`config.mk`:
```
export PLATFORM = ihp-sg13g2
export DESIGN_NAME = avl_word_bridge
export DESIGN_NICKNAME = d
export VERILOG_FILES = /design/src/rtl/avl_bridge_pkg.sv /design/src/rtl/avl_line_buf.sv /design/src/rtl/avl_word_bridge.sv
export SDC_FILE = /design/constraint.sdc
export NUM_CORES = 1
export LEC_CHECK = 0
export BUFFER_PORTS_ARGS = -buffer_cell sg13g2_buf_4
export CORE_ASPECT_RATIO = 0.9
export CORE_MARGIN = 24
export CORE_UTILIZATION = 47
export CTS_CLUSTER_DIAMETER = 80
export DETAILED_ROUTE_END_ITERATION = 6
export GPL_ROUTABILITY_DRIVEN = 0
export PLACE_DENSITY = 0.88
export SYNTH_ARGS = -nofsm -noshare
export SYNTH_HDL_FRONTEND = slang
export SYNTH_HIERARCHICAL = 1
export SYNTH_SLANG_ARGS = --single-unit
```
`constraint.sdc`:
```
create_clock -name iCLK -period 2.25 [get_ports iCLK]
set_input_delay 0.1125 -clock iCLK [delete_from_list [all_inputs] [get_ports iCLK]]
set_output_delay 0.1125 -clock iCLK [all_outputs]
set_load 0.03 [all_outputs]
```
`src/rtl/avl_bridge_pkg.sv`:
```
// Shared types and constants for the CPU-to-Avalon word bridge.
package avl_bridge_pkg;

  localparam int unsigned AVL_ADDR_W_DEF = 26;
  localparam int unsigned AVL_DATA_W_DEF = 128;
  localparam int unsigned CPU_ADDR_W_DEF = 32;
  localparam int unsigned CPU_DATA_W_DEF = 32;

  typedef enum logic [2:0] {
    ST_IDLE    = 3'd0,
    ST_WR      = 3'd1,
    ST_RD_REQ  = 3'd2,
    ST_RD_WAIT = 3'd3,
    ST_RESP    = 3'd4
  } state_e;

  function automatic int unsigned clog2(input int unsigned value);
    int unsigned r;
    r = 0;
    while ((32'd1 << r) < value) r++;
    return r;
  endfunction

endpackage

```
`src/rtl/avl_line_buf.sv`:
```
// One-entry read line buffer: tag/valid compare, fill and byte-masked write-through.
module avl_line_buf
  import avl_bridge_pkg::*;
#(
  parameter int unsigned ADDR_W = AVL_ADDR_W_DEF,
  parameter int unsigned DATA_W = AVL_DATA_W_DEF
) (
  input  logic                clk_i,
  input  logic                rst_n_i,
  input  logic [ADDR_W-1:0]   lookup_addr_i,
  output logic                hit_o,
  output logic [DATA_W-1:0]   line_o,
  input  logic                fill_en_i,
  input  logic [ADDR_W-1:0]   fill_addr_i,
  input  logic [DATA_W-1:0]   fill_data_i,
  input  logic                wr_en_i,
  input  logic [ADDR_W-1:0]   wr_addr_i,
  input  logic [DATA_W-1:0]   wr_data_i,
  input  logic [DATA_W/8-1:0] wr_be_i
);

  logic              valid_q, valid_d;
  logic [ADDR_W-1:0] tag_q, tag_d;
  logic [DATA_W-1:0] data_q, data_d;

  assign hit_o  = valid_q && (tag_q == lookup_addr_i);
  assign line_o = data_q;

  always_comb begin
    valid_d = valid_q;
    tag_d   = tag_q;
    data_d  = data_q;
    if (fill_en_i) begin
      valid_d = 1'b1;
      tag_d   = fill_addr_i;
      data_d  = fill_data_i;
    end else if (wr_en_i && valid_q && (tag_q == wr_addr_i)) begin
      for (int unsigned b = 0; b < DATA_W / 8; b++)
        if (wr_be_i[b]) data_d[b*8 +: 8] = wr_data_i[b*8 +: 8];
    end
  end

  always_ff @(posedge clk_i or negedge rst_n_i) begin
    if (!rst_n_i) begin
      valid_q <= 1'b0;
      tag_q   <= '0;
      data_q  <= '0;
    end else begin
      valid_q <= valid_d;
      tag_q   <= tag_d;
      data_q  <= data_d;
    end
  end

endmodule

```
`src/rtl/avl_word_bridge.sv`:
```
// CPU word request to single line-wide Avalon-MM transaction bridge.
// Optional one-entry read line buffer enabled by AVL_BRIDGE_LINE_BUF_EN.
module avl_word_bridge
  import avl_bridge_pkg::*;
#(
  parameter int unsigned AVL_ADDR_W = AVL_ADDR_W_DEF,
  parameter int unsigned AVL_DATA_W = AVL_DATA_W_DEF,
  parameter int unsigned CPU_ADDR_W = CPU_ADDR_W_DEF,
  parameter int unsigned CPU_DATA_W = CPU_DATA_W_DEF
) (
  input  logic                    iCLK,
  input  logic                    iRST_n,
  input  logic                    cpu_req,
  input  logic                    cpu_we,
  input  logic [CPU_ADDR_W-1:0]   cpu_addr,
  input  logic [CPU_DATA_W-1:0]   cpu_wdata,
  input  logic [CPU_DATA_W/8-1:0] cpu_be,
  output logic                    cpu_ready,
  output logic                    cpu_wdone,
  output logic                    cpu_rvalid,
  output logic [CPU_DATA_W-1:0]   cpu_rdata,
  output logic                    cpu_err,
  input  logic                    avl_waitrequest,
  input  logic                    avl_readdatavalid,
  input  logic [AVL_DATA_W-1:0]   avl_readdata,
  output logic [AVL_ADDR_W-1:0]   avl_address,
  output logic                    avl_read,
  output logic                    avl_write,
  output logic [AVL_DATA_W-1:0]   avl_writedata,
  output logic [AVL_DATA_W/8-1:0] avl_byteenable
);

  localparam int unsigned LB       = clog2(AVL_DATA_W / 8);
  localparam int unsigned WB       = clog2(CPU_DATA_W / 8);
  localparam int unsigned NW       = AVL_DATA_W / CPU_DATA_W;
  localparam int unsigned IDX_W    = (NW > 1) ? clog2(NW) : 1;
  localparam int unsigned CPU_BE_W = CPU_DATA_W / 8;
  localparam int unsigned AVL_BE_W = AVL_DATA_W / 8;

  state_e                  state_q, state_d;
  logic [AVL_ADDR_W-1:0]   addr_q, addr_d;
  logic [IDX_W-1:0]        idx_q, idx_d;
  logic [CPU_DATA_W-1:0]   wdata_q, wdata_d;
  logic [CPU_BE_W-1:0]     be_q, be_d;
  logic [CPU_DATA_W-1:0]   rdata_q, rdata_d;
  logic                    wdone_q, wdone_d;
  logic                    err_q, err_d;
  logic                    hit_q, hit_d;

  logic [AVL_ADDR_W-1:0]   line_addr;
  logic [IDX_W-1:0]        word_idx;
  logic                    misalign;
  logic                    lb_hit;
  logic [AVL_DATA_W-1:0]   lb_line;
  logic [AVL_BE_W-1:0]     be_line;
  logic                    unused_addr;

  assign line_addr   = cpu_addr[LB +: AVL_ADDR_W];
  assign unused_addr = ^cpu_addr;

  if (NW > 1) begin : g_idx
    assign word_idx = cpu_addr[WB +: IDX_W];
  end else begin : g_no_idx
    assign word_idx = '0;
  end

  if (WB > 0) begin : g_align
    assign misalign = |cpu_addr[WB-1:0];
  end else begin : g_no_align
    assign misalign = 1'b0;
  end

  function automatic logic [CPU_DATA_W-1:0] sel_word(input logic [AVL_DATA_W-1:0] ln,
                                                      input logic [IDX_W-1:0] idx);
    logic [CPU_DATA_W-1:0] w_sel;
    w_sel = '0;
    for (int unsigned w = 0; w < NW; w++)
      if (idx == IDX_W'(w)) w_sel = ln[w*CPU_DATA_W +: CPU_DATA_W];
    return w_sel;
  endfunction

  always_comb begin
    be_line = '0;
    for (int unsigned w = 0; w < NW; w++)
      if (idx_q == IDX_W'(w)) be_line[w*CPU_BE_W +: CPU_BE_W] = be_q;
  end

  always_comb begin
    state_d = state_q;
    addr_d  = addr_q;
    idx_d   = idx_q;
    wdata_d = wdata_q;
    be_d    = be_q;
    rdata_d = rdata_q;
    hit_d   = hit_q;
    wdone_d = 1'b0;
    err_d   = 1'b0;
    unique case (state_q)
      ST_IDLE: begin
        if (cpu_req) begin
          if (misalign) begin
            err_d = 1'b1;
          end else begin
            addr_d  = line_addr;
            idx_d   = word_idx;
            wdata_d = cpu_wdata;
            be_d    = cpu_be;
            hit_d   = !cpu_we && lb_hit;
            // A buffer hit skips the Avalon request and resolves in RD_WAIT.
            if (cpu_we)      state_d = ST_WR;
            else if (lb_hit) state_d = ST_RD_WAIT;
            else             state_d = ST_RD_REQ;
          end
        end
      end
      ST_WR: begin
        if (!avl_waitrequest) begin
          wdone_d = 1'b1;
          state_d = ST_IDLE;
        end
      end
      ST_RD_REQ: begin
        if (!avl_waitrequest) state_d = ST_RD_WAIT;
      end
      ST_RD_WAIT: begin
        if (hit_q) begin
          rdata_d = sel_word(lb_line, idx_q);
          state_d = ST_RESP;
        end else if (avl_readdatavalid) begin
          rdata_d = sel_word(avl_readdata, idx_q);
          state_d = ST_RESP;
        end
      end
      ST_RESP: state_d = ST_IDLE;
      default: state_d = ST_IDLE;
    endcase
  end

  always_ff @(posedge iCLK or negedge iRST_n) begin
    if (!iRST_n) begin
      state_q <= ST_IDLE;
      addr_q  <= '0;
      idx_q   <= '0;
      wdata_q <= '0;
      be_q    <= '0;
      rdata_q <= '0;
      hit_q   <= 1'b0;
      wdone_q <= 1'b0;
      err_q   <= 1'b0;
    end else begin
      state_q <= state_d;
      addr_q  <= addr_d;
      idx_q   <= idx_d;
      wdata_q <= wdata_d;
      be_q    <= be_d;
      rdata_q <= rdata_d;
      hit_q   <= hit_d;
      wdone_q <= wdone_d;
      err_q   <= err_d;
    end
  end

`ifdef AVL_BRIDGE_LINE_BUF_EN
  avl_line_buf #(
    .ADDR_W (AVL_ADDR_W),
    .DATA_W (AVL_DATA_W)
  ) u_line_buf (
    .clk_i         (iCLK),
    .rst_n_i       (iRST_n),
    .lookup_addr_i (line_addr),
    .hit_o         (lb_hit),
    .line_o        (lb_line),
    .fill_en_i     ((state_q == ST_RD_WAIT) && !hit_q && avl_readdatavalid),
    .fill_addr_i   (addr_q),
    .fill_data_i   (avl_readdata),
    .wr_en_i       ((state_q == ST_WR) && !avl_waitrequest),
    .wr_addr_i     (addr_q),
    .wr_data_i     (avl_writedata),
    .wr_be_i       (be_line)
  );
`else
  assign lb_hit  = 1'b0;
  assign lb_line = '0;
`endif

  assign cpu_ready      = (state_q == ST_IDLE);
  assign cpu_rvalid     = (state_q == ST_RESP);
  assign cpu_wdone      = wdone_q;
  assign cpu_err        = err_q;
  assign cpu_rdata      = rdata_q;
  assign avl_address    = addr_q;
  assign avl_read       = (state_q == ST_RD_REQ);
  assign avl_write      = (state_q == ST_WR);
  assign avl_writedata  = {NW{wdata_q}};
  assign avl_byteenable = be_line;

endmodule

```
==> results of run 1 <==
-- metal layers --
layer / up-vias / track usage / wire [µm]
Metal5: - / 0 / 0
Metal4: 0 / 0.00196 / 499
Metal3: 79 / 0.164 / 13100
Metal2: 2143 / 0.326 / 20800
Metal1: 2213 / - / -
-- worst max-delay path, cell delays in order, from the launching register on --
cell and delay [ns]:
dfrbpq_1 0.35, buf_1 0.26, nor2b_1 0.23, and2_1 0.14
buf_4 0.11
-- placed cells by master, fill, tap and decap left out --
cell	count
a21oi_1	2
a221oi_1	1
and2_1	20
buf_1	45
buf_16	16
buf_2	1
buf_4	408
buf_8	1
dfrbpq_1	101
dlygate4sd3_1	47
inv_1	13
mux2_1	92
mux2_2	4
mux4_1	32
nand2_1	2
nand2b_1	1
nand3_1	2
nand3b_1	1
nor2_1	3
nor2_2	2
nor2b_1	3
nor2b_2	1
nor3_1	2
o21ai_1	1
-- cell families (layout without fill, tap and decap cells) --
family                 Yosys count  in the layout  synth area share
AND/OR/NAND/NOR                 37             37            0.0353
buffers and inverters          119            531             0.132
multiplexers                   128            128             0.311
flip-flops                     101            101             0.518
AO/OA/AOI/OAI                    4              4           0.00437
-- per-stage QoR --
step	std cells	hold WS, ns	utilization
6_report	801	0.0123	0.812
5_1_grt	801	0.00327	0.812
4_1_cts	779	0.000259	0.794
3_5_place_dp	726	0.308	0.733
3_3_place_gp	726	0.301	0.733
2_1_floorplan	389	0.210	-
-- area by class of cell --
cell class	instances	area [µm²]
timing repair buffer	501	7030
sequential	101	4950
fill	621	3740
multi-input combinational	169	3350
clock buffer	17	749
clock inverter	11	59.9
inverter	2	10.9
-- worst min path at each step --
| stage | cells past startpoint | slack [ns] | end | start |
|---|---|---|---|---|
| after global placement | 3 | 0.30 | state_q[0]$_DFFE_PN0P_ | cpu_we |
| after global routing | 2 | 0.003 | avl_address[18]$_DFFE_PN0P_ | cpu_addr[22] |
| after floorplan | 0 | 0.21 | avl_address[0]$_DFFE_PN0P_ | iRST_n |
| final | 2 | 0.01 | wdata_q[23]$_DFFE_PN0P_ | cpu_wdata[23] |
| after CTS | 1 | 0.0003 | cpu_rdata[27]$_DFFE_PN0P_ | iRST_n |
| after detailed placement | 2 | 0.31 | wdata_q[11]$_DFFE_PN0P_ | cpu_wdata[11] |
-- state kept, by name (all words and copies together) (netlist names) --
register,count
avl_address,26
be_q,4
cpu_err,1
cpu_rdata,32
cpu_wdone,1
idx_q,2
state_q,3
wdata_q,32
-- power by group through the flow --
stage	Combinational (mW)	Sequential, mW	Clock [mW]
final	5.80	4.21	1.64
after global routing	6.00	4.31	1.72
after CTS	5.76	4.20	1.64
after detailed placement	5.71	4.19	0
after global placement	5.62	4.16	0
after floorplan	2.78	4.67	0
-- repair_timing --
action                    CTS  global route
hold buffers               25            22
gates resized for setup     0             0
hold endpoints to repair   25            23
==> impl_results.md, run 1 <==
- Post-route DRC: 0
- Yosys top cell area share: 0.518
- First-pass GRT wire length: 45.1 mm
- Critical path arrival: between 1 and 1.5 ns
- Pwr Density: 722 nW/µm²
- Via count: 4435
- Clock sink count: 101
- PnR worst setup slack: 0.755 ns
- Final Hold Viols: 0
- Crit path from: idx_q[1]$_DFFE_PN0P_
- Flop pwr share: 0.362
- Pin count of the biggest net entering global routing: 17
- Worst-path clk slew: 0.03 ns
- Top cells by area, synth: dfrbpq_1 (52%), mux2_1 (17%), mux4_1 (13%)
- Area grow syn2layout: 69.0%
- Pre-CTS setup slack: a little over 0.8 ns
- Switch Pwr: 4.07 mW
- Max_cap viols: 0
- Vias per cell: 5.54
- Count leader, synth: dfrbpq_1
- Clk root buf: buf_8
- Initial antenna violation count: 0
- Cell taking the most area after synthesis: dfrbpq_1
- Inserted Diodes: 0
- Count of cell types in the netlist: 23
- Period utilisation layout: 0.664
- Leakage power: 448 nW
- Synth top cells by count: dfrbpq_1 (101), buf_1 (98), mux2_1 (92), mux4_1 (32), and2_1 (20)
- RR Endpoint: cpu_rdata[19]$_DFFE_PN0P_
- Dominant synthesized flop cell: dfrbpq_1
- CTS tree: built
- Pre-Repair DR Iteration Count: 4
- Seq/Total Area, Yosys: 0.518
- Synth Warn #: 3
- RSZ-0062 raised after global routing: no
- CP Launch Type: flip-flop
- CP endpoint kind: output pin
- Clk buf depth: 2
- Detailed Route WL: 34.3 mm
- Worst rel slew slack: 0.833
- R2r setup slk: 0.79 ns
- Pwr Total: 11.6 mW
- Die height: 183 µm
- Post-Syn Nets: 591
- I/O Pins: slightly above 400
- Global Route Usage Sum: 0.118
- Post-route cell area: roughly 16000 µm²
- CTS H-tree depth: 4
- Post-route minimum period: 1.49 ns
- Routed Antenna Nets: 0
- Setup tns final: 0 ns
- Post-Synthesis Cell Area: 9550 µm²
- Dpl hpwl: 28.0 mm
- Max-fanout violation count: 1
- CTS Buf Count: 17
- I/O Buffers: 407
- Critical path class: flip-flop to output pin
- N_taps: 0
- Critical Path Fanout Max: 8
- WL per Instance: 42.9 µm
- DP Area: 14600 µm²
- # nets final: a little under 1000
- Die Width: approximately 200 µm
- Worst skew pair latency: 0.30 ns
- HP Class: input pin to flip-flop
- Internal Pwr Total: 7.58 mW
- Number of synthesized register bits: 101
- Num rows: 35
- CP Data Required Time: ~2.1 ns
- Core area: 19900 µm²
- Worst Tran Pin Value: 0.418 ns
- Number of global-route vias before repair: 4719
- Status: complete, but fails checks
- Total setup buffers inserted after CTS: 0
- GR Overflow Total: 0
- Share of cells above drive strength 1: 0.541
- Clk_skew: 0.0121 ns
- Final setup vio count: 0
- Cells after synthesis: 389
- Crit Reg-Reg Startpoint: state_q[0]$_DFFE_PN0P_
- Clk pwr share: 0.141
- Final Max Tran Viols: 0
- Starting Density: 0.481
- Sw frac: 0.349
- Fmax: 0.669 GHz
- Combinational power share: 0.498
- DRT iter0 DRCs: 288
- Mean Syn Cell Area: 24.6 µm²
- Die Area: 36300 µm²
- Worst vdd ir: 10200 µV
- Critical Path Sink: avl_byteenable[11]
- R2R cell count: 5
- Failing checks: max-fanout violations
(Power assumes the default switching activity.)
==> run 2: changes to the inputs <==
CORE_UTILIZATION = 44   (was 47)
PLACE_DENSITY = 0.83   (was 0.88)
clock period = 1.5 ns   (was 2.25 ns; I/O delays follow)
==> run 2 against run 1 <==
Compared with the run above:
- the flow still finishes with violations (max-fanout violations)
- clock skew is 0.0072 ns lower
- die area is 5.1% higher
- final cell count is 3.7% higher
- count of clock-buffer cells in the layout stayed put
- via count is 3.9% higher
- hold slack better by 0.023 ns
- first-iteration DRC count is 9.0% lower
==> impl_results.md, run 2 (synthesis gave the netlist of run 1 again) <==
- First-pass GRT wire length: 48.5 mm (+7.4%)
- Num rows: 36 (+2.9%)
- Final setup vio count: 0 (unchanged)
- CP most frequent cell: buf_1
- Inserted Diodes: 0 (unchanged)
- Global Route Usage Sum: 0.119 (+0.000371)
- CP Launch Type: flip-flop
- Detailed Route WL: 34.7 mm (+1.1%)
- Post-route minimum period: 1.39 ns
- CP Data Required Time: 1.67 ns (-0.47 ns)
- Die Width: 203 µm (+2.5%)
- Routed Antenna Nets: 0 (unchanged)
- RSZ-0062 raised after global routing: no
- Die height: 188 µm (+2.5%)
- Worst-path clk slew: 0.03 ns (about the same)
- Initial antenna violation count: 0 (unchanged)
- PnR worst setup slack: 0.114 ns (-0.641 ns)
- Critical path arrival: 1.56 ns (+0.18 ns)
- Crit-path max cell delay: 0.35 ns (about the same)
- Dpl hpwl: 27.7 mm (-1.1%)
- Hold slack: 0.0349 ns (+0.0226 ns)
- Leakage power: 495 nW (+10%)
- Clk buf depth: 2 (unchanged)
- CP max stage cell: dfrbpq_1
- N_taps: 0 (unchanged)
- Multi-input logic area: 3350 µm² (unchanged)
- Total setup buffers inserted after CTS: 0 (unchanged)
- Core area: 21100 µm² (+6.1%)
- CTS resizes: 0 (unchanged)
- CTS Buf Count: 17 (unchanged)
- Status: complete, but fails checks
- CP endpoint kind: flip-flop
- Period utilisation layout: 0.924
- Inst Count DP: 736 (+1.4%)
- Final Hold Viols: 0 (unchanged)
- WL per Instance: 41.8 µm (-2.6%)
- Number of global-route vias before repair: 5105 (+8.2%)
- # nets final: 1024 (+3.0%)
- DRT iter0 DRCs: 262 (-9.0%)
- Pre-Repair DR Iteration Count: 4 (unchanged)
- Worst Tran Pin Value: 0.287 ns (-0.132 ns)
- Fill cell count: 748 (+20%)
- Critical path class: flip-flop to flip-flop
- Pin count of the biggest net entering global routing: 17 (unchanged)
- Clock sink count: 101 (unchanged)
- Vias per cell: 5.54 (+0.13%)
- CTS tree: built
- HP Class: input pin to flip-flop
- Post-CTS Hold Fix Bufs: 67 (+170%)
- Pwr Density: 1060 nW/µm² (+47%)
- Critical Path Fanout Max: 8 (unchanged)
- CTS H-tree depth: 4 (unchanged)
- Share of cells above drive strength 1: 0.534 (-0.00628)
- Starting Density: 0.453 (-0.0278)
- Worst rel slew slack: 0.886 (+0.0525)
- Clk_skew: 0.00491 ns (-0.00719 ns)
- Failing checks: max-fanout violations
- Worst vdd ir: 11400 µV (+12%)
- Clk root buf: buf_8
- Final Max Tran Viols: 0 (unchanged)
- Reg area: 4950 µm² (unchanged)
- Fmax: 0.722 GHz
- Most common cell after layout, fill and taps aside: buf_4
- Pwr Total: 17.6 mW (+51%)
- Via count: 4607 (+3.9%)
- Critical path cell sequence: buf_8, buf_1, buf_1, mux4_1, mux2_1
- Worst skew pair latency: 0.29 ns (about the same)
- Post-route DRC: 0 (unchanged)
- Die Area: 38200 µm² (+5.1%)
- I/O Pins: 410 (unchanged)
- I/O Buffers: 407 (unchanged)
- Max-fanout violation count: 1 (unchanged)
- Setup tns final: 0 ns (unchanged)
- Most frequent cells in the layout: buf_4 (408), dfrbpq_1 (101), mux2_1 (92)
- Pre-CTS setup slack: 0.114 ns (-0.693 ns)
- Max_cap viols: 0 (unchanged)
- Post-route non-filler standard cell count: 831 (+3.7%)
- Area grow syn2layout: 73.7%
- GR Overflow Total: 0 (unchanged)
## run 2: changes by cell type in the layout (fill, tap and decap cells not counted), sizes merged
cell	change
dlygate4sd3	+20
buf	+10
## run 2: power by group
part | total (mW) | internal (mW) | switching (mW)
Sequential | 6.29 | 5.43 | 0.859
Clock | 2.43 | 1.62 | 0.816
Combinational | 8.83 | 4.42 | 4.42
## run 2: worst paths after layout
check,from,end,slack (ns),depth (start not counted)
max,idx_q[0]$_DFFE_PN0P_,cpu_rdata[31]$_DFFE_PN0P_,0.11,5
min,cpu_addr[1],state_q[1]$_DFFE_PN0P_,0.03,4
max reg2reg,idx_q[0]$_DFFE_PN0P_,cpu_rdata[31]$_DFFE_PN0P_,0.11,5
min reg2reg,avl_address[1]$_DFFE_PN0P_,avl_address[1]$_DFFE_PN0P_,0.32,1
max in group asynchronous,iRST_n,be_q[3]$_DFFE_PN0P_,1.01,3
min in group asynchronous,iRST_n,avl_address[21]$_DFFE_PN0P_,0.14,2
## run 2: final cells by class
type	instances	share of cell area
Timing Repair Buffer	531	0.451
Sequential cell	101	0.298
Inverter	2	0.000656
Multi-Input combinational cell	169	0.202
Clock inverter	11	0.00361
Clock buffer	17	0.0452
## run 2: through the flow
stage,instance area (µm²),util
after detailed placement,14700,0.696
final,16600,0.786
after CTS,16600,0.786
after global routing,16600,0.786
after floorplan,9550,-
after global placement,14700,0.695
## run 2: critical path: cells and delay by family, from the launching register on
| kind | cells | cell delay, ns |
|---|---|---|
| buffers and inverters | 3 | 0.54 |
| flip-flops | 1 | 0.35 |
| multiplexers | 2 | 0.38 |
## run 2: metal layers
layer	vias to the layer above	share of wire	GRT usage	wire, µm
Metal5	-	0	0	0
Metal3	69	0.40	0.168	13800
Metal4	0	0.017	0.00273	574
Metal1	2278	-	-	-
Metal2	2260	0.59	0.321	20400
==> run 3: changes to the inputs <==
GPL_TIMING_DRIVEN = 0   (was unset)
==> run 3 against run 2 <==
Compared with the run above:
- the flow still finishes with violations (max-fanout violations)
- sequential power down 2%
- flip-flop and latch count stayed put
- clock power barely moved
- die area is the same
- maximum frequency shrank 1.4%
- largest power group unchanged
==> impl_results.md, run 3 (synthesis gave the netlist of run 1 again) <==
- Status: complete, but fails checks
- Failing checks: max-fanout violations
- Pwr Density: 1040 nW/µm² (-1.8%)
- Global Route Usage Sum: 0.124 (+0.00505)
- Final setup vio count: 0 (unchanged)
- RSZ-0062 raised after global routing: no
- Max_cap viols: 0 (unchanged)
- GR Overflow Total: 0 (unchanged)
- Detail Route Metal4 WL: 519 µm (-9.6%)
- Post-route minimum period: 1.41 ns (+0.0201 ns)
- Detailed Route WL: 36.2 mm (+4.3%)
- Clk_skew: 0.00442 ns (-0.000485 ns)
- CP Launch Type: flip-flop
- N_taps: 0 (unchanged)
- Most common cell after layout, fill and taps aside: buf_4
- R2r setup slk: 0.12 ns (about the same)
- HP Class: input pin to flip-flop
- Pre-Repair DR Iteration Count: 4 (unchanged)
- Number of global-route vias before repair: 5336 (+4.5%)
- Post-route DRC: 0 (unchanged)
- Wire length on Metal2: 21.3 mm (+4.6%)
- Fmax: 0.711 GHz (-1.4%)
- Clk buf depth: 2 (unchanged)
- Setup tns final: 0 ns (unchanged)
- Post-route cell area: 17700 µm² (+6.5%)
- Crit Reg-Reg Startpoint: idx_q[0]$_DFFE_PN0P_
- Final Max Tran Viols: 0 (unchanged)
- Worst skew pair latency: 0.29 ns (about the same)
- Share of cells above drive strength 1: 0.495 (-0.0397)
- First-pass GRT wire length: 50.7 mm (+4.6%)
- Area grow syn2layout: 85.0%
- CTS tree: built
- Total setup buffers inserted after CTS: 0 (unchanged)
- Critical path class: flip-flop to output pin
- I/O Buffers: 407 (unchanged)
- Vias per cell: 5.37 (-3.1%)
- Routed Antenna Nets: 0 (unchanged)
- RR Endpoint: cpu_rdata[11]$_DFFE_PN0P_
- DRT iter0 DRCs: 257 (-1.9%)
- Die Width: 203 µm (unchanged)
- Period utilisation layout: 0.937 (+0.0134)
- Initial antenna violation count: 0 (unchanged)
- Most frequent cells in the layout: buf_4 (415), buf_1 (127), dfrbpq_1 (101)
- Worst Tran Pin Value: 0.394 ns (+0.107 ns)
- Via count: 4974 (+8.0%)
- I/O Pins: 410 (unchanged)
- Num rows: 36 (unchanged)
- CTS H-tree depth: 4 (unchanged)
- # nets final: 1119 (+9.3%)
- Core area: 21100 µm² (unchanged)
- CP endpoint kind: output pin
- Final Hold Viols: 0 (unchanged)
- Worst rel slew slack: 0.843 (-0.0428)
- Crit path from: idx_q[1]$_DFFE_PN0P_
- Critical Path Fanout Max: 8 (unchanged)
- DP Area: 15700 µm² (+7.0%)
- Worst vdd ir: 24000 µV (+110%)
- Die height: 188 µm (unchanged)
- Pin count of the biggest net entering global routing: 17 (unchanged)
- Critical Path Sink: avl_byteenable[11]
- R2R cell count: 6 (+1)
- Leakage power: 447 nW (-9.6%)
- Inserted Diodes: 0 (unchanged)
- Top layer in use: Metal4
- WL per Instance: 39.1 µm (-6.4%)
- Dpl hpwl: 29.2 mm (+5.4%)
- Max-fanout violation count: 1 (unchanged)
- Die Area: 38200 µm² (unchanged)
- Metal3 wire length: 14.4 mm (+4.5%)
- Clock sink count: 101 (unchanged)
- Critical path arrival: 1.33 ns (-0.23 ns)
- Starting Density: 0.453 (unchanged)
- Clk root buf: buf_8
- CP Data Required Time: 1.42 ns (-0.25 ns)
- CTS Buf Count: 17 (unchanged)
- Worst-path clk slew: 0.03 ns (about the same)
[run 3: changes by cell type in the layout (fill, tap and decap cells not counted), sizes merged]
cell  change
buf      +95
[run 3: timing repair]
| action | CTS | global route |
|---|---|---|
| endpoints found under the setup margin | 80 | 69 |
| hold buffers | 67 | 0 |
| endpoints found under the hold margin | 68 | 0 |
| pin swaps | 0 | 0 |
| resized for setup | 8 | 6 |
[run 3: how the worst min path moves through the flow]
stage	startpoint	endpoint	slack, ns	cells after the start
2_1_floorplan	iRST_n	avl_address[0]$_DFFE_PN0P_	0.17	0
3_3_place_gp	cpu_wdata[30]	wdata_q[30]$_DFFE_PN0P_	0.27	2
3_5_place_dp	cpu_wdata[4]	wdata_q[4]$_DFFE_PN0P_	0.27	2
4_1_cts	cpu_addr[1]	state_q[1]$_DFFE_PN0P_	0.01	4
5_1_grt	cpu_addr[1]	state_q[1]$_DFFE_PN0P_	0.02	4
6_report	cpu_addr[1]	state_q[1]$_DFFE_PN0P_	0.03	4
[run 3: worst max-delay path, stage by stage (launching register included)]
cell	delay [ns]
dfrbpq_1	0.18
buf_8	0.08
buf_4	0.14
buf_2	0.12
buf_4	0.13
nor2b_2	0.15
and2_1	0.12
buf_4	0.12
[run 3: final cells by class]
type	instances	area, µm²
Sequential cell	101	4950
Inverter	2	10.9
Timing Repair Buffer	509	7300
Fill cell	673	3430
Multi-Input combinational cell	169	3350
Buffer	117	1250
Clock buffer	17	749
Clock inverter	11	59.9
[run 3: report_power, final]
| group | internal [mW] | total (mW) | switching, mW |
|---|---|---|---|
| Sequential | 5.43 | 6.15 | 0.725 |
| Combinational | 4.98 | 9.80 | 4.82 |
| Clock | 1.62 | 2.42 | 0.802 |
[run 3: routing by layer]
metal,global-route usage,vias to the layer above
Metal1,-,2467
Metal2,0.338,2432
Metal3,0.173,75
Metal4,0.00148,0
Metal5,0,-
[run 3: per-stage QoR]
| stage | instances | total power [mW] | utilization | worst slack (ns) | hold slack, ns |
|---|---|---|---|---|---|
| after floorplan | 389 | 11.2 | - | 0.581 | 0.172 |
| after global placement | 796 | 15.4 | 0.733 | 0.505 | 0.270 |
| after detailed placement | 831 | 15.7 | 0.745 | -0.219 | 0.271 |
| after CTS | 926 | 18.3 | 0.836 | 0.00924 | 0.0106 |
| after global routing | 926 | 19.0 | 0.838 | 0.0168 | 0.0213 |
| final | 926 | 18.4 | 0.838 | 0.0943 | 0.0276 |
